--- config.mk ---
export PLATFORM = ihp-sg13g2
export DESIGN_NAME = branch_predictor_flat
export DESIGN_NICKNAME = d
export VERILOG_FILES = /design/src/rtl/branch_predictor_pkg.sv /design/src/rtl/branch_predictor_if.sv /design/src/rtl/branch_predictor_sat_counter_table.sv /design/src/rtl/branch_predictor.sv /design/src/flat_wrapper.sv
export SDC_FILE = /design/constraint.sdc
export NUM_CORES = 2
export LEC_CHECK = 0
export BUFFER_PORTS_ARGS = -buffer_cell sg13g2_buf_2
export CORE_ASPECT_RATIO = 0.9
export CORE_MARGIN = 17
export CORE_UTILIZATION = 61
export DETAILED_ROUTE_END_ITERATION = 12
export MAX_ROUTING_LAYER = Metal4
export PLACE_DENSITY = 0.88
export SETUP_SLACK_MARGIN = 0.15
export SLEW_MARGIN = 30
export SYNTH_ARGS = -nofsm -noshare
export SYNTH_HDL_FRONTEND = slang
export SYNTH_SLANG_ARGS = --single-unit
--- constraint.sdc ---
create_clock -name clk -period 4 [get_ports clk]
set_input_delay 0.8 -clock clk [delete_from_list [all_inputs] [get_ports clk]]
set_output_delay 0.8 -clock clk [all_outputs]
set_load 0.03 [all_outputs]
--- src/rtl/branch_predictor_pkg.sv ---
// Shared types and helpers for the branch predictor: data width, 2-bit
// direction counter encodings and the saturating counter step function.
package bp_pkg;

  localparam int XLEN = 32;

  typedef enum logic [1:0] {
    SNT = 2'b00,
    WNT = 2'b01,
    WT  = 2'b10,
    ST  = 2'b11
  } ctr_e;

  // Saturating step: taken moves toward ST, not-taken toward SNT.
  function automatic logic [1:0] ctr_next(input logic [1:0] ctr, input logic taken);
    logic [1:0] nxt;
    nxt = ctr;
    if (taken) begin
      if (ctr == ST) begin
        nxt = ST;
      end else begin
        nxt = ctr + 2'd1;
      end
    end else begin
      if (ctr == SNT) begin
        nxt = SNT;
      end else begin
        nxt = ctr - 2'd1;
      end
    end
    return nxt;
  endfunction

endpackage

--- src/rtl/branch_predictor_if.sv ---
// Fetch-lookup, resolved-branch update and statistics signals of the branch
// predictor; slave is the predictor view, master the pipeline view.
interface branch_predictor_if
  import bp_pkg::*;
#(
  parameter int IDX_W = 6
) ();

  logic             fetch_valid_i;
  logic [XLEN-1:0]  fetch_pc_i;
  logic             pred_taken_o;
  logic [XLEN-1:0]  pred_target_o;
  logic [IDX_W-1:0] pred_idx_o;
  logic             upd_valid_i;
  logic [XLEN-1:0]  upd_pc_i;
  logic [IDX_W-1:0] upd_idx_i;
  logic             upd_taken_i;
  logic [XLEN-1:0]  upd_target_i;
  logic             upd_mispred_i;
  logic [XLEN-1:0]  stat_br_o;
  logic [XLEN-1:0]  stat_miss_o;

  modport slave (
    input  fetch_valid_i, fetch_pc_i,
    input  upd_valid_i, upd_pc_i, upd_idx_i, upd_taken_i, upd_target_i, upd_mispred_i,
    output pred_taken_o, pred_target_o, pred_idx_o,
    output stat_br_o, stat_miss_o
  );

  modport master (
    output fetch_valid_i, fetch_pc_i,
    output upd_valid_i, upd_pc_i, upd_idx_i, upd_taken_i, upd_target_i, upd_mispred_i,
    input  pred_taken_o, pred_target_o, pred_idx_o,
    input  stat_br_o, stat_miss_o
  );

endinterface

--- src/rtl/branch_predictor_sat_counter_table.sv ---
// Table of 2-bit saturating direction counters with one asynchronous read
// port and one read-modify-write update port.
module sat_counter_table
  import bp_pkg::*;
#(
  parameter int DEPTH = 64,
  parameter int IDX_W = $clog2(DEPTH)
) (
  input  logic             clk,
  input  logic             reset_n,
  input  logic [IDX_W-1:0] rd_idx_i,
  output logic [1:0]       rd_ctr_o,
  input  logic             wr_en_i,
  input  logic [IDX_W-1:0] wr_idx_i,
  input  logic             wr_taken_i
);

  logic [1:0] ctr_q [DEPTH];
  logic [1:0] wr_ctr_d;

  assign rd_ctr_o = ctr_q[rd_idx_i];
  assign wr_ctr_d = ctr_next(ctr_q[wr_idx_i], wr_taken_i);

  // Counters start weakly not-taken; a reset edge drops any pending write.
  always_ff @(posedge clk or negedge reset_n) begin
    if (!reset_n) begin
      for (int i = 0; i < DEPTH; i++) begin
        ctr_q[i] <= WNT;
      end
    end else if (wr_en_i) begin
      ctr_q[wr_idx_i] <= wr_ctr_d;
    end
  end

endmodule

--- src/rtl/branch_predictor.sv ---
// Bimodal/gshare direction predictor with a direct-mapped BTB and branch
// statistics. Define BP_GSHARE_EN to hash the BHT index with global history.
module branch_predictor
  import bp_pkg::*;
#(
  parameter int BHT_DEPTH = 64,
  parameter int BTB_DEPTH = 16,
  parameter int GHR_W     = 6
) (
  input  logic clk,
  input  logic reset_n,
  branch_predictor_if.slave bp
);

  localparam int IDX_W  = $clog2(BHT_DEPTH);
  localparam int BTB_IW = $clog2(BTB_DEPTH);
  localparam int TAG_W  = XLEN - BTB_IW - 2;

  logic              btb_valid_q  [BTB_DEPTH];
  logic [TAG_W-1:0]  btb_tag_q    [BTB_DEPTH];
  logic [XLEN-1:0]   btb_target_q [BTB_DEPTH];

  logic [IDX_W-1:0]  pc_idx_s;
  logic [IDX_W-1:0]  fetch_idx_s;
  logic [BTB_IW-1:0] fetch_bidx_s;
  logic [BTB_IW-1:0] upd_bidx_s;
  logic [TAG_W-1:0]  fetch_tag_s;
  logic [TAG_W-1:0]  upd_tag_s;
  logic [1:0]        fetch_ctr_s;
  logic              btb_hit_s;
  logic              pred_taken_s;
  logic [XLEN-1:0]   stat_br_q, stat_br_d;
  logic [XLEN-1:0]   stat_miss_q, stat_miss_d;
  logic              unused_s;

  assign pc_idx_s     = bp.fetch_pc_i[IDX_W+1:2];
  assign fetch_bidx_s = bp.fetch_pc_i[BTB_IW+1:2];
  assign fetch_tag_s  = bp.fetch_pc_i[XLEN-1:BTB_IW+2];
  assign upd_bidx_s   = bp.upd_pc_i[BTB_IW+1:2];
  assign upd_tag_s    = bp.upd_pc_i[XLEN-1:BTB_IW+2];
  assign unused_s     = ^bp.upd_pc_i[1:0];

`ifdef BP_GSHARE_EN
  logic [GHR_W-1:0] ghr_q, ghr_d;

  assign fetch_idx_s = pc_idx_s ^ IDX_W'(ghr_q);

  // History only advances on resolved branches, never on predictions.
  always_comb begin
    ghr_d = ghr_q;
    if (bp.upd_valid_i) begin
      ghr_d = {ghr_q[GHR_W-2:0], bp.upd_taken_i};
    end else begin
      ghr_d = ghr_q;
    end
  end

  // Global history register.
  always_ff @(posedge clk or negedge reset_n) begin
    if (!reset_n) begin
      ghr_q <= '0;
    end else begin
      ghr_q <= ghr_d;
    end
  end
`else
  localparam int unused_ghr_w = GHR_W;

  assign fetch_idx_s = pc_idx_s;
`endif

  sat_counter_table #(
    .DEPTH (BHT_DEPTH),
    .IDX_W (IDX_W)
  ) u_bht (
    .clk        (clk),
    .reset_n    (reset_n),
    .rd_idx_i   (fetch_idx_s),
    .rd_ctr_o   (fetch_ctr_s),
    .wr_en_i    (bp.upd_valid_i),
    .wr_idx_i   (bp.upd_idx_i),
    .wr_taken_i (bp.upd_taken_i)
  );

  // Zero-latency lookup reads pre-update table state.
  always_comb begin
    btb_hit_s    = btb_valid_q[fetch_bidx_s] && (btb_tag_q[fetch_bidx_s] == fetch_tag_s);
    pred_taken_s = bp.fetch_valid_i & btb_hit_s & fetch_ctr_s[1];
    if (pred_taken_s) begin
      bp.pred_target_o = btb_target_q[fetch_bidx_s];
    end else begin
      bp.pred_target_o = bp.fetch_pc_i + 32'd4;
    end
  end

  assign bp.pred_taken_o = pred_taken_s;
  assign bp.pred_idx_o   = fetch_idx_s;

  // BTB entries are allocated only by taken branches.
  always_ff @(posedge clk or negedge reset_n) begin
    if (!reset_n) begin
      for (int i = 0; i < BTB_DEPTH; i++) begin
        btb_valid_q[i]  <= 1'b0;
        btb_tag_q[i]    <= '0;
        btb_target_q[i] <= '0;
      end
    end else if (bp.upd_valid_i && bp.upd_taken_i) begin
      btb_valid_q[upd_bidx_s]  <= 1'b1;
      btb_tag_q[upd_bidx_s]    <= upd_tag_s;
      btb_target_q[upd_bidx_s] <= bp.upd_target_i;
    end
  end

  // Saturating statistics counters; mispredict is qualified by upd_valid_i.
  always_comb begin
    stat_br_d   = stat_br_q;
    stat_miss_d = stat_miss_q;
    if (bp.upd_valid_i && (stat_br_q != {XLEN{1'b1}})) begin
      stat_br_d = stat_br_q + 32'd1;
    end else begin
      stat_br_d = stat_br_q;
    end
    if (bp.upd_valid_i && bp.upd_mispred_i && (stat_miss_q != {XLEN{1'b1}})) begin
      stat_miss_d = stat_miss_q + 32'd1;
    end else begin
      stat_miss_d = stat_miss_q;
    end
  end

  // Statistics registers.
  always_ff @(posedge clk or negedge reset_n) begin
    if (!reset_n) begin
      stat_br_q   <= '0;
      stat_miss_q <= '0;
    end else begin
      stat_br_q   <= stat_br_d;
      stat_miss_q <= stat_miss_d;
    end
  end

  assign bp.stat_br_o   = stat_br_q;
  assign bp.stat_miss_o = stat_miss_q;

endmodule

--- src/flat_wrapper.sv ---
// flat-port wrapper written by rule: the top's interface ports become plain ports
module branch_predictor_flat import bp_pkg::*;
#(
  parameter int BHT_DEPTH = 64,
  parameter int BTB_DEPTH = 16,
  parameter int GHR_W     = 6
)
  (clk, reset_n, bp_fetch_valid_i, bp_fetch_pc_i, bp_upd_valid_i, bp_upd_pc_i, bp_upd_idx_i, bp_upd_taken_i, bp_upd_target_i, bp_upd_mispred_i, bp_pred_taken_o, bp_pred_target_o, bp_pred_idx_o, bp_stat_br_o, bp_stat_miss_o);
  branch_predictor_if bp_i ();
  input  logic clk;
  input  logic reset_n;
  input wire logic [$bits(bp_i.fetch_valid_i)-1:0] bp_fetch_valid_i;
  input wire logic [$bits(bp_i.fetch_pc_i)-1:0] bp_fetch_pc_i;
  input wire logic [$bits(bp_i.upd_valid_i)-1:0] bp_upd_valid_i;
  input wire logic [$bits(bp_i.upd_pc_i)-1:0] bp_upd_pc_i;
  input wire logic [$bits(bp_i.upd_idx_i)-1:0] bp_upd_idx_i;
  input wire logic [$bits(bp_i.upd_taken_i)-1:0] bp_upd_taken_i;
  input wire logic [$bits(bp_i.upd_target_i)-1:0] bp_upd_target_i;
  input wire logic [$bits(bp_i.upd_mispred_i)-1:0] bp_upd_mispred_i;
  output wire logic [$bits(bp_i.pred_taken_o)-1:0] bp_pred_taken_o;
  output wire logic [$bits(bp_i.pred_target_o)-1:0] bp_pred_target_o;
  output wire logic [$bits(bp_i.pred_idx_o)-1:0] bp_pred_idx_o;
  output wire logic [$bits(bp_i.stat_br_o)-1:0] bp_stat_br_o;
  output wire logic [$bits(bp_i.stat_miss_o)-1:0] bp_stat_miss_o;
  assign bp_i.fetch_valid_i = bp_fetch_valid_i;
  assign bp_i.fetch_pc_i = bp_fetch_pc_i;
  assign bp_i.upd_valid_i = bp_upd_valid_i;
  assign bp_i.upd_pc_i = bp_upd_pc_i;
  assign bp_i.upd_idx_i = bp_upd_idx_i;
  assign bp_i.upd_taken_i = bp_upd_taken_i;
  assign bp_i.upd_target_i = bp_upd_target_i;
  assign bp_i.upd_mispred_i = bp_upd_mispred_i;
  assign bp_pred_taken_o = bp_i.pred_taken_o;
  assign bp_pred_target_o = bp_i.pred_target_o;
  assign bp_pred_idx_o = bp_i.pred_idx_o;
  assign bp_stat_br_o = bp_i.stat_br_o;
  assign bp_stat_miss_o = bp_i.stat_miss_o;
  branch_predictor #(.BHT_DEPTH(BHT_DEPTH), .BTB_DEPTH(BTB_DEPTH), .GHR_W(GHR_W)) u_core (.clk(clk), .reset_n(reset_n), .bp(bp_i));
endmodule
--- ihp-sg13g2_excerpts/config.mk ---
# Excerpt of ihp-sg13g2/config.mk
# A value set with ?= is a default, which the design's own settings replace.
export DONT_USE_CELLS += \
sg13g2_lgcp_1 \
sg13g2_sighold \
sg13g2_slgcp_1 \
sg13g2_dfrbp_2
export CORE_MARGIN ?= 17.5
export PLACE_DENSITY ?= 0.65
export MIN_ROUTING_LAYER    ?= Metal2
export MAX_ROUTING_LAYER    ?= Metal5
--- ihp-sg13g2_excerpts/tech.lef ---
# Excerpt of ihp-sg13g2/lef/sg13g2_tech.lef
LAYER Metal2
  TYPE ROUTING ;
  DIRECTION VERTICAL ;
  PITCH 0.48 ;
  WIDTH 0.20 ;
END Metal2
LAYER Metal3
  TYPE ROUTING ;
  DIRECTION HORIZONTAL ;
  PITCH 0.42 ;
  WIDTH 0.20 ;
END Metal3
LAYER Metal4
  TYPE ROUTING ;
  DIRECTION VERTICAL ;
  PITCH 0.48 ;
  WIDTH 0.20 ;
END Metal4
LAYER Metal5
  TYPE ROUTING ;
  DIRECTION HORIZONTAL ;
  PITCH 0.42 ;
  WIDTH 0.20 ;
END Metal5
# Excerpt of ihp-sg13g2/lef/sg13g2_stdcell.lef
SITE CoreSite
  CLASS CORE ;
  SIZE 0.48 BY 3.78 ;
END CoreSite
--- ihp-sg13g2_excerpts/setRC.tcl ---
# Excerpt of ihp-sg13g2/setRC.tcl
# kohm/um and pF/um, for estimates until the routed wires are extracted.
set_layer_rc -layer Metal2 -resistance 2.53519E-03 -capacitance 1.69121E-04
set_layer_rc -layer Metal3 -resistance 1.54329E-03 -capacitance 1.82832E-04
set_layer_rc -layer Metal4 -resistance 6.31424E-04 -capacitance 1.66454E-04
set_layer_rc -layer Metal5 -resistance 6.84051E-04 -capacitance 8.57431E-05
set_wire_rc -signal -resistance 2.07259E-03 -capacitance 1.73072E-04
set_wire_rc -clock -resistance 2.48603E-03 -capacitance 1.44812E-04
--- ihp-sg13g2_excerpts/cells.lib ---
/* Excerpt of the cell library that the flow read, with its values unchanged. Cells: for some kinds
   of gate, the type with the most total area after synthesis. It also covers part of the worst
   setup path after layout. Delay tables are given for some arcs of that path. Of an arc's
   conditions, only those that set its delay on the path are kept. Other cells, attributes and
   tables are omitted. */
/* ihp-sg13g2/lib/sg13g2_stdcell_typ_1p20V_25C.lib */
library (sg13g2_stdcell_typ_1p20V_25C) {
  delay_model : table_lookup;
  capacitive_load_unit (1,pf);
  leakage_power_unit : "1pW";
  time_unit : "1ns";
  voltage_unit : "1V";
  input_threshold_pct_fall : 50;
  input_threshold_pct_rise : 50;
  nom_temperature : 25;
  nom_voltage : 1.2;
  output_threshold_pct_fall : 50;
  output_threshold_pct_rise : 50;
  slew_lower_threshold_pct_fall : 20;
  slew_lower_threshold_pct_rise : 20;
  slew_upper_threshold_pct_fall : 80;
  slew_upper_threshold_pct_rise : 80;
  operating_conditions (sg13g2_stdcell_typ_1p20V_25C) {
    process : 1;
    temperature : 25;
    voltage : 1.2;
  }
  lu_table_template (TIMING_DELAY_7x7ds1) {
    variable_1 : input_net_transition;
    variable_2 : total_output_net_capacitance;
  }
  cell (sg13g2_a21o_1) {
    area : 12.7008;
    pin (X) {
      direction : "output";
      function : "((A1*A2)+B1)";
      timing () {
        related_pin : "A2";
        timing_sense : positive_unate;
        timing_type : combinational;
        when : "!B1";
        cell_fall (TIMING_DELAY_7x7ds1) {
          index_1 ("0.0186, 0.0966, 0.174, 0.3294, 0.6408, 1.263, 2.5074");
          index_2 ("0.001, 0.0234, 0.039, 0.0648, 0.108, 0.18, 0.3");
          values ( \
            "0.100553, 0.165033, 0.201213, 0.259171, 0.355489, 0.515701, 0.782203", \
            "0.131804, 0.196942, 0.23306, 0.291116, 0.387456, 0.548023, 0.814058", \
            "0.153553, 0.220067, 0.256482, 0.31468, 0.411171, 0.57123, 0.837844", \
            "0.18601, 0.25557, 0.292401, 0.350942, 0.447564, 0.607951, 0.87445", \
            "0.229472, 0.306266, 0.343796, 0.40263, 0.499519, 0.660145, 0.926723", \
            "0.282862, 0.371853, 0.412092, 0.472445, 0.56862, 0.728643, 0.996356", \
            "0.351107, 0.459021, 0.503041, 0.567354, 0.664991, 0.826321, 1.09324" \
          );
        }
      }
    }
    pin (A1) {
      direction : "input";
      capacitance : 0.00271758;
      rise_capacitance : 0.00270998;
      fall_capacitance : 0.00272519;
    }
    pin (A2) {
      direction : "input";
      capacitance : 0.00280734;
      rise_capacitance : 0.00285139;
      fall_capacitance : 0.00276328;
    }
    pin (B1) {
      direction : "input";
      capacitance : 0.00263163;
      rise_capacitance : 0.00269596;
      fall_capacitance : 0.00256731;
    }
  }
  cell (sg13g2_buf_1) {
    area : 7.2576;
    cell_leakage_power : 110.317;
    pin (X) {
      direction : "output";
      function : "A";
    }
    pin (A) {
      direction : "input";
      capacitance : 0.00226339;
      rise_capacitance : 0.00229273;
      fall_capacitance : 0.00223405;
    }
  }
  cell (sg13g2_buf_8) {
    area : 23.5872;
    pin (X) {
      direction : "output";
      function : "A";
      timing () {
        related_pin : "A";
        timing_sense : positive_unate;
        timing_type : combinational;
        cell_rise (TIMING_DELAY_7x7ds1) {
          index_1 ("0.0186, 0.0966, 0.174, 0.3294, 0.6408, 1.263, 2.5074");
          index_2 ("0.001, 0.1872, 0.312, 0.5184, 0.864, 1.44, 2.4");
          values ( \
            "0.0558704, 0.128711, 0.172578, 0.244419, 0.365035, 0.565099, 0.898737", \
            "0.0936785, 0.167695, 0.211413, 0.283443, 0.403843, 0.604508, 0.938082", \
            "0.118276, 0.194256, 0.23788, 0.309986, 0.430223, 0.630608, 0.964049", \
            "0.153844, 0.234287, 0.277558, 0.348997, 0.468887, 0.668695, 1.00243", \
            "0.202884, 0.292883, 0.335451, 0.406911, 0.526009, 0.725633, 1.05896", \
            "0.269509, 0.377137, 0.419155, 0.489546, 0.608051, 0.806617, 1.13888", \
            "0.359444, 0.487487, 0.536873, 0.606497, 0.725066, 0.923544, 1.25452" \
          );
        }
      }
    }
    pin (A) {
      direction : "input";
      capacitance : 0.00856578;
      rise_capacitance : 0.00870885;
      fall_capacitance : 0.00842272;
    }
  }
  cell (sg13g2_dfrbpq_1) {
    area : 48.9888;
    cell_leakage_power : 510.516;
    pin (Q) {
      direction : "output";
      function : "IQ";
    }
    pin (CLK) {
      direction : "input";
      capacitance : 0.00276968;
      rise_capacitance : 0.00296935;
      fall_capacitance : 0.00253673;
    }
    pin (D) {
      direction : "input";
      capacitance : 0.00141962;
      rise_capacitance : 0.00140953;
      fall_capacitance : 0.00142972;
    }
    pin (RESET_B) {
      direction : "input";
      capacitance : 0.00508666;
      rise_capacitance : 0.00509659;
      fall_capacitance : 0.00507838;
    }
    ff (IQ,IQN) {
      clear : "RESET_B'";
      clocked_on : "CLK";
      next_state : "D";
    }
  }
  cell (sg13g2_mux2_1) {
    area : 18.144;
    cell_leakage_power : 246.339;
    pin (X) {
      direction : "output";
      function : "(!S*A0)+(S*A1)";
    }
    pin (A0) {
      direction : "input";
      capacitance : 0.00278055;
      rise_capacitance : 0.00282301;
      fall_capacitance : 0.00273808;
    }
    pin (A1) {
      direction : "input";
      capacitance : 0.00288461;
      rise_capacitance : 0.0029269;
      fall_capacitance : 0.00284232;
    }
    pin (S) {
      direction : "input";
      capacitance : 0.00505031;
      rise_capacitance : 0.00509659;
      fall_capacitance : 0.00500403;
    }
  }
}
; Cells and area after synthesis, for the excerpt's cell types
[synth_cell_usage]
columns = lib_cell, n, total_area_um2
row1 = dfrbpq_1, 1136, 55651.3
row2 = mux2_1, 1120, 20321.3
row3 = buf_1, 351, 2547.4
row4 = buf_8, 3, 70.8
row5 = a21o_1, 3, 38.1
row6 = types not in the excerpt (30), 1158, 19390.6
row7 = total, 3771, 98019.5

; Cell delays on the worst setup path of the routed design
; Loads are pin plus wire capacitance. Wire resistance can move a delay away from a plain table lookup.
[layout_path_start]
path_type = input port to output port
input_arrival_ns = 0.8000
[layout_path_arcs]
columns = lib_cell, pins, edges, wire_delay_in_ns, in_slew_ns, fanout, load_cap_pF, arc_delay_ns
row1 = buf_16, A to X, rise to rise, 0.0005, 0.0010, 5, 0.0854, 0.0627
row2 = buf_16, A to X, rise to rise, 0.0037, 0.0337, 6, 0.0793, 0.0784
row3 = buf_1, A to X, rise to rise, 0.0011, 0.0330, 1, 0.0162, 0.1001
row4 = buf_8, A to X, rise to rise, 0.0004, 0.0737, 8, 0.0869, 0.1153
row5 = inv_4, A to Y, rise to fall, 0.0018, 0.0565, 8, 0.0841, 0.0860
row6 = nor2_2, B to Y, fall to rise, 0.0014, 0.0798, 4, 0.0381, 0.1695
row7 = a221oi_1, A2 to Y, rise to fall, 0.0005, 0.1722, 2, 0.0266, 0.2387
row8 = a21o_1, A2 to X, fall to fall, 0.0008, 0.2022, 1, 0.0049, 0.1711
row9 = o21ai_1, B1 to Y, fall to rise, 0.0000, 0.0348, 2, 0.0163, 0.0868
row10 = nand4_1, B to Y, rise to fall, 0.0004, 0.1924, 1, 0.0058, 0.1610
row11 = or4_1, B to X, fall to fall, 0.0001, 0.1212, 1, 0.0045, 0.2279
row12 = or4_1, C to X, fall to fall, 0.0000, 0.0467, 1, 0.0093, 0.2075
row13 = buf_8, A to X, fall to fall, 0.0000, 0.0604, 5, 0.0864, 0.1113
row14 = buf_16, A to X, fall to fall, 0.0023, 0.0484, 5, 0.0533, 0.0863
row15 = buf_8, A to X, fall to fall, 0.0014, 0.0263, 8, 0.0529, 0.0846
row16 = mux2_1, S to X, fall to rise, 0.0008, 0.0342, 1, 0.0062, 0.1381
row17 = buf_2, A to X, rise to rise, 0.0001, 0.0468, 1, 0.0337, 0.1196
[layout_capture]
t_arrival_ns = 3.0608
t_required_ns = 3.2000
setup_slack_ns = 0.1392

==> flow_summary.yaml <==
clock_tree:
  numClockSinks: 1136
  clk_latency_ps: 410
  clk_pin_slew_worst_paths_ps: 20
  cts_made_buffers: 191
  cts_tree: "built"
  clk_path_buf_depth: 4
  cts-root-buf: "buf_16"
  htreeDepth: 5
global_route:
  grt_usage_pct: 19.3
  grt_use_metal2_pct: 34.2
  grt_pass1_vias: 36700
  grt_overflow_total: 0
  grt_max_degree: 17
  metal3_usage_pct: 22.1
  grt_antenna_before_repair: 0
  use_metal4_pct: 1.05
  grt_pass1_wl_microns: 308000
  grt_busiest_layer: "Metal2"
yosys:
  netlist_area_sq_mm: 0.0980
  yosys-top-cells-count: "dfrbpq_1 (1,136), mux2_1 (1,120), buf_1 (351)"
  syn-num-nets: 3879
  synth_top_area_share_pct: 56.8
  synthTopCellsByArea: "dfrbpq_1 (57%), mux2_1 (21%), mux4_1 (11%), buf_1 (2.6%), xnor2_1 (1.2%)"
  synth.most_common_cell: "dfrbpq_1"
  ys_seq_area_share_pct: 56.8
  syn-instance-count: 3771
  netlist.top_cell.by_area: "dfrbpq_1"
  syn_area_per_cell_sq_um: 26.0
  ys_types: 35
  yosys_register_bits: 1136
  synthFlopType: "dfrbpq_1"
  yosys_warnings: 1
min_path:
  hp-start: "u_core.bp.stat_br_o[2]"
  holdCritPathClass: "register to register"
  whs_path_depth: 1
  hold-path-endpoint: "u_core.bp.stat_br_o[2]"
timing:
  fin_crit_sh_pct: 96.5
  fin_ws_ps: 139
  clock.fmax_ghz: 0.259
  timing.hold.ws_ps: 288
  setup_violations: 0
  hold_viol: 0
  timing.slew.headroom_pct: 56.9
  layout_min_cycle_time_ps: 3860
  maxSlewViolCount: 0
  rsz0062_at_grt: "false"
  tightest_slew_ps: 1080
  drv_fanout: 1
  fin_worst_skew_ps: 13.7
  tns_ps: 0
status:
  status: "finished with violations"
  violations: "max-fanout violations"
place:
  pre_cts_slack_ps: 106
  hpwl_microns: 144000
  gp_congestion: 0.669
  io_buffers: 208
die:
  core_region_area_sq_mm: 0.159
  die_area_sq_mm: 0.189
  start_util_pct: 61.5
  ios: 211
  tapCellCount: 0
  die_y_microns: 414
  die_w_microns: 457
  rows: 100
worst_setup_path:
  required_ps: 3200
  crit_slowest_cell: "a221oi_1"
  start_kind: "input port"
  arrival_ps: 3060
  rr_startpoint: "u_core.u_bht.ctr_q[0]"
  r2r_cells: 10
  path_cells: "buf_16 > buf_16 > buf_1 > buf_8 > inv_4 > nor2_2 > a221oi_1 > a21o_1 > o21ai_1 > nand4_1 > or4_1 > or4_1 > buf_8 > buf_16 > buf_8 > mux2_1 > buf_2"
  end_kind: "output pin"
  path_delay_family: "buffers and inverters"
  cpPeakStageDelay_ps: 240
  crit_fanout: 8
  worst-path-buf-inv: 9
  r2r_slack_ps: 1850
  critical_path_class: "input port to output pin"
  r2r-end: "u_core.u_bht.ctr_q[47]"
pwr:
  p_clk_share_pct: 33.2
  irDropWorstVdd_uv: 4900
  combPwrFrac_pct: 9.9
  total_power_w: 0.0334
  internal_power_w: 0.0275
  p_sw_w: 0.00594
  leakage_nw: 4050
  power.density_mw_per_mm2: 298
  netSwitchingFraction_pct: 17.8
  pwr-share-seq_pct: 56.9
layout:
  nets: 4558
  antennaDiodeCount: 0
  final_util_pct: 70.3
  fillers: 5642
  area_growth_pct: 14.4
  drive_above_1_share_pct: 13.0
drt:
  firstDrtPassIters: 5
  vias: 35800
  drt_wl_total_microns: 217000
  wl_per_cell_microns: 48.7
  drc: 0
  via_per_inst: 8.02
  drt_iter0_drc: 2933
  ant_nets: 0
job:
  drv_cap: 0
[cell type report]
| type | instances | area [sq um] | area share [%] |
|---|---|---|---|
| inverter | 52 | 290 | 0.259 |
| timing repair buffer | 937 | 8530 | 7.61 |
| multi-input combinational | 2132 | 38400 | 34.2 |
| clock buffer | 205 | 9300 | 8.29 |
| sequential | 1136 | 55700 | 49.6 |
[state kept, by name (all words and copies together), names as in the netlist]
name and flops:
u_core.bp.stat_br_o 32, u_core.bp.stat_miss_o 32, u_core.btb_tag_q 416, u_core.btb_target_q 512
u_core.btb_valid_q 16, u_core.u_bht.ctr_q 128
[layout by cell type (no fill, tap or decap), types with 2 or more instances in the layout]
cell	n
dfrbpq_1	1136
mux2_1	1113
buf_1	588
mux4_1	279
buf_2	274
buf_16	217
nor2_1	99
xnor2_1	84
nand2_1	84
nand3_1	71
nand4_1	59
inv_1	50
o21ai_1	45
a22oi_1	44
buf_8	35
nand2b_1	34
or2_1	29
buf_4	28
nor3_1	27
xor2_1	24
and2_1	23
a21oi_1	20
nor2b_1	19
nor4_1	11
a221oi_1	9
and4_1	8
nand3b_1	7
mux2_2	7
and3_1	6
nand2_2	5
nor4_2	5
or4_1	5
or3_1	3
nor2_2	3
a21o_1	3
and2_2	2
[worst max-delay path by stage]
stage / from / endpoint / cells past startpoint / slack [ps]
finish: bp_fetch_pc_i[3] / bp_pred_target_o[30] / 17 / 140
global route: bp_fetch_pc_i[2] / bp_pred_target_o[30] / 14 / 70
CTS: bp_fetch_pc_i[4] / bp_pred_target_o[21] / 14 / 150
detailed placement: bp_fetch_pc_i[3] / bp_pred_target_o[8] / 16 / 110
global placement: bp_fetch_pc_i[4] / bp_pred_target_o[3] / 14 / 100
floorplan: bp_fetch_pc_i[2] / bp_pred_target_o[10] / 12 / 620
[cells by family after synthesis]
| group | after synthesis | share of synthesized area (%) |
|---|---|---|
| muxes | 1399 | 31.6 |
| DFF | 1136 | 56.8 |
| and+or+nand+nor | 503 | 4.63 |
| buffers and inverters | 503 | 4.14 |
| AOI/OAI and AO/OA | 122 | 1.27 |
| xor gates and xnor gates | 108 | 1.60 |
[per-layer routing]
metal / wire [microns] / part of all wire [%]
Metal2: 110000 / 50
Metal3: 95000 / 44
Metal4: 12700 / 5.8
Metal5: 0 / 0
[through the flow]
stage / cells / area [sq um]
finish: 4462 / 112000
global route: 4462 / 112000
CTS: 4437 / 111000
detailed placement: 4210 / 102000
global placement: 4210 / 102000
floorplan: 3771 / 98000
[power groups by stage]
stage | Clock, W | Sequential [W] | Combinational, W
6_report | 0.0111 | 0.0190 | 0.00332
5_1_grt | 0.0114 | 0.0191 | 0.00351
4_1_cts | 0.0110 | 0.0189 | 0.00320
3_5_place_dp | 0 | 0.0190 | 0.00307
3_3_place_gp | 0 | 0.0189 | 0.00297
2_1_floorplan | 0 | 0.0187 | 0.00226
[timing repair]
action | CTS | global route
setup buffers | 22 | 25
setup endpoints to repair | 32 | 33
resized for setup | 38 | 72
hold buffers | 0 | 0
pin swaps | 15 | 31
Power figures use the tool's default switching activity.
